Note: the PDK is modified. The flow below ran on IHP SG13G2 with a modified .lib file, in which the cells' delays, pin capacitances and power were randomly rescaled. The results are therefore not those of the original IHP SG13G2. The other PDK files (.lef, .gds, wire RC) are unchanged.

$ cat src/rtl/lc3b_types_pkg.sv
// Shared LC-3b pipeline types: elastic stage state encoding and the
// per-stage payload/control widths used when instantiating lc3b_pipe_stage.
package lc3b_types;

    typedef enum logic [1:0] {
        PS_EMPTY = 2'd0,
        PS_ONE   = 2'd1,
        PS_FULL  = 2'd2
    } pipe_state_t;

    localparam int IF_ID_DATA_W  = 32;
    localparam int IF_ID_CTRL_W  = 4;
    localparam int ID_EX_DATA_W  = 64;
    localparam int ID_EX_CTRL_W  = 16;
    localparam int EX_MEM_DATA_W = 64;
    localparam int EX_MEM_CTRL_W = 12;
    localparam int MEM_WB_DATA_W = 48;
    localparam int MEM_WB_CTRL_W = 6;
    localparam int STALL_CNT_W   = 16;

endpackage

$ cat src/rtl/lc3b_sat_counter.sv
// Saturating up-counter with synchronous clear; clear beats increment.
module lc3b_sat_counter #(
    parameter int W = 16
) (
    input  logic         clk,
    input  logic         rst_n,
    input  logic         inc,
    input  logic         clr,
    output logic [W-1:0] count
);

    always_ff @(posedge clk or negedge rst_n) begin
        if (!rst_n) begin
            count <= '0;
        end else if (clr) begin
            count <= '0;
        end else if (inc && !(&count)) begin
            count <= count + W'(1);
        end
    end

endmodule

$ cat src/rtl/lc3b_pipe_stage.sv
// Elastic valid/ready pipeline stage with flush, ctrl zeroing on bubbles and
// stall statistics. Define PIPE_STAGE_SKID_EN for the 2-entry registered-ready skid.
//   state    | meaning
//   PS_EMPTY | no valid entry, out_ctrl held at 0
//   PS_ONE   | main register holds the head entry
//   PS_FULL  | main and skid both hold entries, in_ready low (skid build only)
module lc3b_pipe_stage
    import lc3b_types::*;
#(
    parameter int DATA_W = 64,
    parameter int CTRL_W = 16,
    parameter int CNT_W  = 16
) (
    input  logic              clk,
    input  logic              rst_n,
    input  logic              in_valid,
    output logic              in_ready,
    input  logic [DATA_W-1:0] in_data,
    input  logic [CTRL_W-1:0] in_ctrl,
    output logic              out_valid,
    input  logic              out_ready,
    output logic [DATA_W-1:0] out_data,
    output logic [CTRL_W-1:0] out_ctrl,
    input  logic              flush,
    input  logic              clr_stats,
    output logic [CNT_W-1:0]  stall_cnt
);

    pipe_state_t       r_state;
    logic              r_valid;
    logic [DATA_W-1:0] r_data;
    logic [CTRL_W-1:0] r_ctrl;
    logic              w_in_fire;
    logic              w_out_fire;

    assign out_valid  = r_valid;
    assign out_data   = r_data;
    assign out_ctrl   = r_ctrl;
    assign w_out_fire = r_valid & out_ready;

`ifdef PIPE_STAGE_SKID_EN
    logic              r_in_ready;
    logic [DATA_W-1:0] r_skid_data;
    logic [CTRL_W-1:0] r_skid_ctrl;

    assign in_ready  = r_in_ready;
    assign w_in_fire = in_valid & r_in_ready;

    // in_ready is the registered image of (next state != PS_FULL).
    always_ff @(posedge clk or negedge rst_n) begin
        if (!rst_n) begin
            r_state     <= PS_EMPTY;
            r_valid     <= 1'b0;
            r_data      <= '0;
            r_ctrl      <= '0;
            r_skid_data <= '0;
            r_skid_ctrl <= '0;
            r_in_ready  <= 1'b0;
        end else if (flush) begin
            r_state    <= PS_EMPTY;
            r_valid    <= 1'b0;
            r_ctrl     <= '0;
            r_in_ready <= 1'b1;
        end else begin
            r_in_ready <= 1'b1;
            case (r_state)
                PS_EMPTY: begin
                    if (w_in_fire) begin
                        r_state <= PS_ONE;
                        r_valid <= 1'b1;
                        r_data  <= in_data;
                        r_ctrl  <= in_ctrl;
                    end
                end
                PS_ONE: begin
                    if (w_in_fire && w_out_fire) begin
                        r_data <= in_data;
                        r_ctrl <= in_ctrl;
                    end else if (w_in_fire) begin
                        r_state     <= PS_FULL;
                        r_skid_data <= in_data;
                        r_skid_ctrl <= in_ctrl;
                        r_in_ready  <= 1'b0;
                    end else if (w_out_fire) begin
                        r_state <= PS_EMPTY;
                        r_valid <= 1'b0;
                        r_ctrl  <= '0;
                    end
                end
                PS_FULL: begin
                    if (w_out_fire) begin
                        r_state <= PS_ONE;
                        r_data  <= r_skid_data;
                        r_ctrl  <= r_skid_ctrl;
                    end else begin
                        r_in_ready <= 1'b0;
                    end
                end
                default: begin
                    r_state <= PS_EMPTY;
                    r_valid <= 1'b0;
                    r_ctrl  <= '0;
                end
            endcase
        end
    end
`else
    logic w_in_ready;

    assign w_in_ready = !r_valid | out_ready;
    assign in_ready   = w_in_ready;
    assign w_in_fire  = in_valid & w_in_ready;

    always_ff @(posedge clk or negedge rst_n) begin
        if (!rst_n) begin
            r_state <= PS_EMPTY;
            r_valid <= 1'b0;
            r_data  <= '0;
            r_ctrl  <= '0;
        end else if (flush) begin
            r_state <= PS_EMPTY;
            r_valid <= 1'b0;
            r_ctrl  <= '0;
        end else begin
            case (r_state)
                PS_EMPTY: begin
                    if (w_in_fire) begin
                        r_state <= PS_ONE;
                        r_valid <= 1'b1;
                        r_data  <= in_data;
                        r_ctrl  <= in_ctrl;
                    end
                end
                default: begin
                    if (w_in_fire) begin
                        r_data <= in_data;
                        r_ctrl <= in_ctrl;
                    end else if (w_out_fire) begin
                        r_state <= PS_EMPTY;
                        r_valid <= 1'b0;
                        r_ctrl  <= '0;
                    end
                end
            endcase
        end
    end
`endif

    lc3b_sat_counter #(.W(CNT_W)) u_stall_cnt (
        .clk   (clk),
        .rst_n (rst_n),
        .inc   (r_valid & ~out_ready),
        .clr   (clr_stats),
        .count (stall_cnt)
    );

endmodule
$ cat config.mk
export PLATFORM = ihp-sg13g2
export DESIGN_NAME = lc3b_pipe_stage
export DESIGN_NICKNAME = d
export VERILOG_FILES = /design/src/rtl/lc3b_types_pkg.sv /design/src/rtl/lc3b_sat_counter.sv /design/src/rtl/lc3b_pipe_stage.sv
export SDC_FILE = /design/constraint.sdc
export NUM_CORES = 1
export LEC_CHECK = 0
export ABC_AREA = 1
export BUFFER_PORTS_ARGS = -buffer_cell sg13g2_buf_2
export CAP_MARGIN = 20
export CORE_MARGIN = 18
export CORE_UTILIZATION = 42
export CTS_CLUSTER_DIAMETER = 60
export DETAILED_ROUTE_END_ITERATION = 8
export LIB_FILES = /design/modified/sg13g2_stdcell_typ_1p20V_25C.lib
export PLACE_DENSITY = 0.76
export SYNTH_ARGS = -nofsm -noshare
export SYNTH_HDL_FRONTEND = slang
export SYNTH_SLANG_ARGS = --single-unit
$ cat constraint.sdc
create_clock -name clk -period 2.9 [get_ports clk]
set_input_delay 0.29 -clock clk [delete_from_list [all_inputs] [get_ports clk]]
set_output_delay 0.29 -clock clk [all_outputs]
set_load 0.02 [all_outputs]
$ cat ihp-sg13g2_excerpts/config.mk
# From ihp-sg13g2/config.mk (excerpt)
# A value set with ?= is a default, which the design's own settings replace.
export DONT_USE_CELLS += \
sg13g2_lgcp_1 \
sg13g2_sighold \
sg13g2_slgcp_1 \
sg13g2_dfrbp_2
export CORE_MARGIN ?= 17.5
export PLACE_DENSITY ?= 0.65
export MIN_ROUTING_LAYER    ?= Metal2
export MAX_ROUTING_LAYER    ?= Metal5
$ cat ihp-sg13g2_excerpts/tech.lef
# From ihp-sg13g2/lef/sg13g2_tech.lef (excerpt)
LAYER Metal2
  TYPE ROUTING ;
  DIRECTION VERTICAL ;
  PITCH 0.48 ;
  WIDTH 0.20 ;
END Metal2
LAYER Metal3
  TYPE ROUTING ;
  DIRECTION HORIZONTAL ;
  PITCH 0.42 ;
  WIDTH 0.20 ;
END Metal3
LAYER Metal4
  TYPE ROUTING ;
  DIRECTION VERTICAL ;
  PITCH 0.48 ;
  WIDTH 0.20 ;
END Metal4
LAYER Metal5
  TYPE ROUTING ;
  DIRECTION HORIZONTAL ;
  PITCH 0.42 ;
  WIDTH 0.20 ;
END Metal5
# From ihp-sg13g2/lef/sg13g2_stdcell.lef (excerpt)
SITE CoreSite
  CLASS CORE ;
  SIZE 0.48 BY 3.78 ;
END CoreSite
$ cat ihp-sg13g2_excerpts/setRC.tcl
# From ihp-sg13g2/setRC.tcl (excerpt)
# kohm/um and pF/um, for estimates until the routed wires are extracted.
set_layer_rc -layer Metal2 -resistance 2.53519E-03 -capacitance 1.69121E-04
set_layer_rc -layer Metal3 -resistance 1.54329E-03 -capacitance 1.82832E-04
set_layer_rc -layer Metal4 -resistance 6.31424E-04 -capacitance 1.66454E-04
set_layer_rc -layer Metal5 -resistance 6.84051E-04 -capacitance 8.57431E-05
set_wire_rc -signal -resistance 2.07259E-03 -capacitance 1.73072E-04
set_wire_rc -clock -resistance 2.48603E-03 -capacitance 1.44812E-04
$ cat ihp-sg13g2_excerpts/modified/cells.lib
/* modified .lib (not the original values) */
/* Excerpt of the modified library that the flow read. Cells: for some kinds of gate, the type with
   the most total area after synthesis. Some cells of the worst setup path after layout are
   included. Delay tables are given for some arcs of that path, cut to the rows and columns near its
   slews and loads. Further tables are examples, with their first few index points only. Other
   cells, attributes and tables are omitted. */
/* /design/modified/sg13g2_stdcell_typ_1p20V_25C.lib (modified) */
library (sg13g2_stdcell_typ_1p20V_25C) {
  delay_model : table_lookup;
  capacitive_load_unit (1,pf);
  leakage_power_unit : "1pW";
  time_unit : "1ns";
  voltage_unit : "1V";
  nom_voltage : 1.2;
  power_lut_template (POWER_7x7ds1) {
    variable_1 : input_transition_time;
    variable_2 : total_output_net_capacitance;
  }
  lu_table_template (TIMING_DELAY_7x7ds1) {
    variable_1 : input_net_transition;
    variable_2 : total_output_net_capacitance;
  }
  power_lut_template (passive_POWER_7x1ds1) {
    variable_1 : input_transition_time;
  }
  cell (sg13g2_a22oi_1) {
    area : 10.8486;
    cell_leakage_power : 48.6028;
    pin (Y) {
      direction : "output";
      function : "!((A1*A2)+(B1*B2))";
      timing () {
        related_pin : "A1";
        timing_sense : negative_unate;
        timing_type : combinational;
        cell_rise (TIMING_DELAY_7x7ds1) {
          index_1 ("0.0186, 0.0966, 0.174");
          index_2 ("0.001, 0.0234, 0.039");
          values ( \
            "0.0589421, 0.202249, 0.300558", \
            "0.0894105, 0.238553, 0.337268", \
            "0.107529, 0.268771, 0.368369" \
          );
        }
      }
    }
    pin (A1) {
      direction : "input";
      capacitance : 0.0033519;
    }
    pin (A2) {
      direction : "input";
      capacitance : 0.00334335;
    }
    pin (B1) {
      direction : "input";
      capacitance : 0.0032809;
    }
    pin (B2) {
      direction : "input";
      capacitance : 0.00325662;
    }
  }
  cell (sg13g2_buf_1) {
    area : 7.2576;
    cell_leakage_power : 76.1187;
    pin (X) {
      direction : "output";
      function : "A";
      timing () {
        related_pin : "A";
        timing_sense : positive_unate;
        timing_type : combinational;
        cell_fall (TIMING_DELAY_7x7ds1) {
          index_1 ("0.0186, 0.0966, 0.174");
          index_2 ("0.0234, 0.039");
          values ( \
            "0.153205, 0.202739", \
            "0.201833, 0.251461", \
            "0.232119, 0.281901" \
          );
        }
      }
    }
    pin (A) {
      direction : "input";
      capacitance : 0.00183335;
    }
  }
  cell (sg13g2_dfrbpq_1) {
    area : 48.9888;
    cell_leakage_power : 347.151;
    pin (Q) {
      direction : "output";
      function : "IQ";
      timing () {
        related_pin : "CLK";
        timing_sense : non_unate;
        timing_type : rising_edge;
        cell_rise (TIMING_DELAY_7x7ds1) {
          index_1 ("0.0186, 0.0966");
          index_2 ("0.0234, 0.039");
          values ( \
            "0.206047, 0.246331", \
            "0.241523, 0.281915" \
          );
        }
      }
    }
    pin (CLK) {
      direction : "input";
      capacitance : 0.00243732;
      internal_power () {
        rise_power (passive_POWER_7x1ds1) {
          index_1 ("0.0186, 0.0966, 0.174");
          values ( \
            "0.0123724, 0.0119398, 0.0119693" \
          );
        }
      }
    }
    pin (D) {
      direction : "input";
      capacitance : 0.00124927;
    }
    pin (RESET_B) {
      direction : "input";
      capacitance : 0.00447626;
    }
    ff (IQ,IQN) {
      clear : "RESET_B'";
      clocked_on : "CLK";
      next_state : "D";
    }
  }
  cell (sg13g2_inv_1) {
    area : 5.4432;
    cell_leakage_power : 38.432;
    pin (Y) {
      direction : "output";
      function : "!(A)";
      timing () {
        related_pin : "A";
        timing_sense : negative_unate;
        timing_type : combinational;
        cell_rise (TIMING_DELAY_7x7ds1) {
          index_1 ("0.0186, 0.0966");
          index_2 ("0.001, 0.0234");
          values ( \
            "0.0246776, 0.101876", \
            "0.0478001, 0.152855" \
          );
        }
      }
      internal_power () {
        related_pin : "A";
        rise_power (POWER_7x7ds1) {
          index_1 ("0.0186, 0.0966, 0.174");
          index_2 ("0.001, 0.0234, 0.039");
          values ( \
            "0.00145764, 0.00187443, 0.0018687", \
            "0.0014572, 0.00164242, 0.00171601", \
            "0.00163334, 0.00158894, 0.0016334" \
          );
        }
      }
    }
    pin (A) {
      direction : "input";
      capacitance : 0.00272408;
    }
  }
  cell (sg13g2_mux2_1) {
    area : 18.144;
    cell_leakage_power : 103.462;
    pin (X) {
      direction : "output";
      function : "(!S*A0)+(S*A1)";
      timing () {
        related_pin : "A0";
        timing_sense : positive_unate;
        timing_type : combinational;
        cell_rise (TIMING_DELAY_7x7ds1) {
          index_1 ("0.0186, 0.0966");
          index_2 ("0.001, 0.0234");
          values ( \
            "0.0917597, 0.173782", \
            "0.133007, 0.215416" \
          );
        }
      }
      internal_power () {
        related_pin : "S";
        rise_power (POWER_7x7ds1) {
          index_1 ("0.0186, 0.0966");
          index_2 ("0.001, 0.0234, 0.039");
          values ( \
            "0.0157028, 0.0163613, 0.0164088", \
            "0.0155448, 0.0161698, 0.0162709" \
          );
        }
      }
    }
    pin (A0) {
      direction : "input";
      capacitance : 0.00283616;
    }
    pin (A1) {
      direction : "input";
      capacitance : 0.0029423;
    }
    pin (S) {
      direction : "input";
      capacitance : 0.00515132;
    }
  }
  cell (sg13g2_nand2_1) {
    area : 7.2576;
    cell_leakage_power : 55.247;
    pin (Y) {
      direction : "output";
      function : "!(A*B)";
    }
    pin (A) {
      direction : "input";
      capacitance : 0.00268391;
    }
    pin (B) {
      direction : "input";
      capacitance : 0.00276965;
    }
  }
  cell (sg13g2_nand2_2) {
    area : 10.8864;
    pin (Y) {
      direction : "output";
      function : "!(A*B)";
      timing () {
        related_pin : "A";
        timing_sense : negative_unate;
        timing_type : combinational;
        cell_fall (TIMING_DELAY_7x7ds1) {
          index_1 ("0.0966, 0.174, 0.3294");
          index_2 ("0.001, 0.0468, 0.078");
          values ( \
            "0.059857, 0.208959, 0.291745", \
            "0.0743651, 0.253187, 0.341052", \
            "0.0938927, 0.322773, 0.425488" \
          );
        }
      }
    }
    pin (A) {
      direction : "input";
      capacitance : 0.00520021;
    }
    pin (B) {
      direction : "input";
      capacitance : 0.00531321;
    }
  }
  cell (sg13g2_nor2_1) {
    area : 7.2576;
    cell_leakage_power : 55.5587;
    pin (Y) {
      direction : "output";
      function : "!(A+B)";
    }
    pin (A) {
      direction : "input";
      capacitance : 0.00246295;
    }
    pin (B) {
      direction : "input";
      capacitance : 0.00236444;
    }
  }
  cell (sg13g2_nor2b_2) {
    area : 12.7008;
    pin (Y) {
      direction : "output";
      function : "!(A+!B_N)";
      timing () {
        related_pin : "A";
        timing_sense : negative_unate;
        timing_type : combinational;
        cell_fall (TIMING_DELAY_7x7ds1) {
          index_1 ("0.0186, 0.0966");
          index_2 ("0.001, 0.0468");
          values ( \
            "0.0192501, 0.0731634", \
            "0.0377237, 0.117516" \
          );
        }
      }
    }
    pin (A) {
      direction : "input";
      capacitance : 0.00459404;
    }
    pin (B_N) {
      direction : "input";
      capacitance : 0.00217118;
    }
  }
  cell (sg13g2_nor3_2) {
    area : 16.3296;
    pin (Y) {
      direction : "output";
      function : "!(A+B+C)";
      timing () {
        related_pin : "C";
        timing_sense : negative_unate;
        timing_type : combinational;
        cell_rise (TIMING_DELAY_7x7ds1) {
          index_1 ("0.0186, 0.0966, 0.174");
          index_2 ("0.001, 0.0468, 0.078");
          values ( \
            "0.044446, 0.243385, 0.375129", \
            "0.0667463, 0.271525, 0.403957", \
            "0.0804395, 0.30091, 0.433287" \
          );
        }
      }
    }
    pin (A) {
      direction : "input";
      capacitance : 0.00466535;
    }
    pin (B) {
      direction : "input";
      capacitance : 0.00465896;
    }
    pin (C) {
      direction : "input";
      capacitance : 0.0045132;
    }
  }
  cell (sg13g2_o21ai_1) {
    area : 9.072;
    cell_leakage_power : 46.8568;
    pin (Y) {
      direction : "output";
      function : "!((A1+A2)*B1)";
      timing () {
        related_pin : "A1";
        timing_sense : negative_unate;
        timing_type : combinational;
        cell_rise (TIMING_DELAY_7x7ds1) {
          index_1 ("0.0186, 0.0966, 0.174");
          index_2 ("0.001, 0.0234");
          values ( \
            "0.0895676, 0.29966", \
            "0.127767, 0.343083", \
            "0.152605, 0.380245" \
          );
        }
      }
    }
    pin (A1) {
      direction : "input";
      capacitance : 0.00273096;
    }
    pin (A2) {
      direction : "input";
      capacitance : 0.00270589;
    }
    pin (B1) {
      direction : "input";
      capacitance : 0.0025998;
    }
  }
}
# results with the modified .lib
# Use of the excerpt's cells after synthesis
# synth_cells_by_type
lib_cell	n	total_area_um2
dfrbpq_1	97	4751.9
mux2_1	64	1161.2
inv_1	34	185.1
nor2_1	25	181.4
a22oi_1	16	173.6
buf_1	13	94.3
o21ai_1	7	63.5
nand2_1	7	50.8
nand2_2	3	32.7
nor2b_2	2	25.4
nor3_2	1	16.3
other types (10)	56	564.3
total	325	7300.5

# Worst setup path after layout, arc by arc
# Extracted parasitics: loads include the wires, and delays are computed at the effective capacitance, not at the whole load.
# layout_launch
path_type	register to register
launch_clk_at_ns	0.4515
# layout_path_arcs
lib_cell	pins	edges	input_wire_delay_ns	input_slew_ns	load_cap_pF	cell_delay_ns	t_out_ns
dfrbpq_1	CLK->Q	rise->rise	0.0000	0.0520	0.0287	0.2346	0.6861
nand2_2	B->Y	rise->fall	0.0004	0.1134	0.0138	0.1143	0.8008
nor4_2	D->Y	fall->rise	0.0001	0.0753	0.0197	0.1860	0.9869
nand2_2	A->Y	rise->fall	0.0001	0.2101	0.0091	0.1125	1.0995
nor4_2	D->Y	fall->rise	0.0001	0.0828	0.0194	0.1862	1.2859
nand2_2	A->Y	rise->fall	0.0001	0.2080	0.0088	0.1110	1.3970
nor4_2	D->Y	fall->rise	0.0001	0.0817	0.0100	0.1314	1.5284
nand2_1	A->Y	rise->fall	0.0001	0.1401	0.0057	0.1060	1.6345
nor3_2	C->Y	fall->rise	0.0001	0.0773	0.0094	0.0985	1.7331
nor2b_2	A->Y	rise->fall	0.0001	0.0956	0.0073	0.0484	1.7816
buf_1	A->X	fall->fall	0.0000	0.0312	0.0320	0.1881	1.9697
buf_1	A->X	fall->fall	0.0003	0.1483	0.0294	0.2408	2.2109
nor3_1	C->Y	fall->rise	0.0006	0.1388	0.0059	0.1302	2.3416
nor2_2	A->Y	rise->fall	0.0001	0.1200	0.0016	0.0523	2.3940
# layout_capture
arrival_ns	2.3940
required_time_ns	3.2508
setup_slack_ns	0.8568

# results with the modified .lib
==> results.py <==
metrics = {
    "route": {
        "post-route-drc-count": 0,
        "postRouteWirelength_mm": 16.41,
        "metal4_wirelength_um": 166,
        "dr_total_vias": 3131,
        "post_drt_wl_per_cell_um": 28.90,
        "metal3_length_mm": 7.880,
        "dr.pass1.iters": 4,
        "via_per_inst": 5.512,
        "ant_nets": 0,
        "drtIter0Drc": 133,
        "wl_metal2_mm": 8.366,
    },
    "timing": {
        "slew_headroom_pct": 80.46,
        "min_period_ns": 2.043,
        "setup_viol": 0,
        "finalClockSkew_ns": 0.005532,
        "drv_fanout": 1,
        "finalHoldViolCount": 0,
        "worst_pin_slew_ns": 0.4900,
        "fin_crit_sh_pct": 70.45,
        "timing.fmax_ghz": 0.4894,
        "maxSlewViolCount": 0,
        "fin_setup_tns_ns": 0,
        "rsz0062_at_grt": "false",
    },
    "worst_setup_path": {
        "worstPathRequired_ns": 3.25,
        "crit_path_max_fanout": 8,
        "startpoint_type": "register",
        "end_kind": "register",
        "path_class": "register to register",
        "crit_arrival_ns": 2.39,
    },
    "die": {
        "rows": 34,
        "core_area_um2": 16900,
        "die_h_um": 167.8,
        "floorplan.initialDensity_pct": 43.19,
        "taps": 0,
        "die-area_um2": 28170,
        "io_pins": 184,
        "die_x_um": 167.8,
    },
    "clocking": {
        "cts_made_buffers": 17,
        "clk_pin_slew_ns": 0.05,
        "clock_latency_ns": 0.46,
        "clockBufferDepth": 2,
        "root_buffer": "buf_4",
        "cts_tree": "done",
        "cts_sinks": 97,
        "h-tree-depth": 4,
        "post-cts-setup-buffer-count": 0,
    },
    "pwr": {
        "leakagePower_nw": 235.3,
        "vdd_drop_max_uv": 4860,
        "p_total_mw": 3.667,
        "power_density_nw_per_um2": 380.6,
    },
    "placed_design": {
        "place_congestion": 0.5562,
        "hpwl_mm": 13.54,
        "portBuffers": 183,
    },
    "global_routing": {
        "antenna_found_initial": 0,
        "grt_usage_pct": 7.899,
        "metal2_usage_pct": 18.69,
        "grt_max_degree": 17,
        "use_metal3_pct": 13.47,
        "busiest_layer": "Metal2",
        "grt_pass1_wl_mm": 24.80,
        "grt_pass1_vias": 3444,
        "grt-ovfl-total": 0,
        "metal4_usage_pct": 0,
    },
    "synth": {
        "yosysSeqAreaShare_pct": 65.09,
        "syn_avg_cell_area_um2": 22.47,
        "synth-seq-cells": 97,
        "synthDistinctLibCells": 21,
        "synth_fp_nets": 411,
        "ys_warn_count": 1,
        "synth_area_um2": 7301,
        "synthCells": 325,
    },
    "job": {
        "cap_violations": 0,
    },
    "final_layout": {
        "layout_common_cells": "186 x buf_2, 97 x dfrbpq_1, 64 x mux2_1, 49 x inv_1, 39 x buf_1",
        "fillCellCount": 893,
        "syn_to_final_growth_pct": 31.96,
        "diodes": 0,
        "drive_above_1_share_pct": 37.50,
        "final_common_cell": "buf_2",
        "nets": 641,
    },
    "outcome": {
        "status": "finished with violations",
        "violations": "max-fanout violations",
    },
    "min_path": {
        "holdCritPathClass": "input port to register",
    },
}
-- area by class of cell --
| type | instances | area (um^2) | share of cell area (%) |
|---|---|---|---|
| timing repair buffer | 226 | 1987 | 20.62 |
| sequential | 97 | 4752 | 49.32 |
| multi-input combinational | 179 | 2237 | 23.22 |
| clock buffer | 17 | 391.9 | 4.068 |
| clock inverter | 15 | 81.65 | 0.8475 |
| inverter | 34 | 185.1 | 1.921 |
-- metrics by stage --
stage                     worst slack, ns  utilization (%)  hold slack, ns  cell area, um^2  instances
after detailed placement           0.8910            54.10          0.3005             9145        535
after CTS                          0.8677            57.00         0.03003             9634        568
after floorplan                     1.255                -          0.3415             7301        325
after global routing               0.6050            57.00        0.004481             9634        568
after global placement             0.9396            54.10          0.2961             9145        535
final                              0.8568            57.00         0.05626             9634        568
-- cell usage after synthesis, drive strengths merged --
cell | number | area share [%]
dfrbpq | 97 | 65
mux2 | 64 | 16
inv | 34 | 2.5
nor2 | 26 | 2.6
nor3 | 18 | 2.3
a22oi | 16 | 2.4
nor2b | 16 | 2.1
buf | 15 | 1.7
a21oi | 10 | 1.2
nand2 | 10 | 1.1
o21ai | 7 | 0.87
nand3 | 5 | 0.62
nor4 | 4 | 1.0
nand2b | 3 | 0.37
-- worst max-delay path, stage by stage (launching register included) --
cell,delay (ns)
dfrbpq_1,0.23
nand2_2,0.11
nor4_2,0.19
nand2_2,0.11
nor4_2,0.19
nand2_2,0.11
nor4_2,0.13
nand2_1,0.11
nor3_2,0.10
nor2b_2,0.05
buf_1,0.19
buf_1,0.24
nor3_1,0.13
nor2_2,0.05
-- cells by family (layout without fill, tap and decap cells) --
logic type	Yosys count	after routing	synth area share, %
and+or+nand+nor	82	82	10.24
muxes	64	64	15.91
buffers and inverters	49	292	4.275
DFF	97	97	65.09
AOI/OAI and AO/OA	33	33	4.490
-- path summary, 6_finish.rpt --
| check | from | cells after the start | slack (ns) | endpoint |
|---|---|---|---|---|
| setup / recovery | u_stall_cnt.count[0] | 13 | 0.86 | u_stall_cnt.count[14] |
| hold / removal | in_data[53] | 2 | 0.06 | out_data[53] |
| setup reg to reg | u_stall_cnt.count[0] | 13 | 0.86 | u_stall_cnt.count[14] |
| hold reg to reg | out_ctrl[10] | 2 | 0.31 | out_ctrl[10] |
| max in group asynchronous | rst_n | 4 | 1.79 | u_stall_cnt.count[14] |
| min in group asynchronous | rst_n | 1 | 0.12 | out_ctrl[3] |
-- state kept, by name, summed over array words and instances (netlist names) --
register / cells
out_ctrl: 16
u_stall_cnt.count: 16
r_state: 1
out_data: 64
-- power by group --
part	internal, mW	switching (mW)	total (mW)
Clock	0.459	0.309	0.769
Combinational	0.313	0.264	0.577
Sequential	2.25	0.0669	2.32
Total	3.03	0.640	3.67
-- per-layer routing --
| layer | up-vias | part of all wire [%] |
|---|---|---|
| Metal2 | 1444 | 51 |
| Metal4 | 0 | 1.0 |
| Metal3 | 24 | 48 |
| Metal1 | 1663 | - |
| Metal5 | - | 0 |
-- repair_timing --
| action | in CTS | in global routing |
|---|---|---|
| setup endpoints to repair | 0 | 0 |
| hold endpoints to repair | 1 | 0 |
| gates resized for setup | 0 | 0 |
| hold buffers | 1 | 0 |
(Power assumes the default switching activity.)
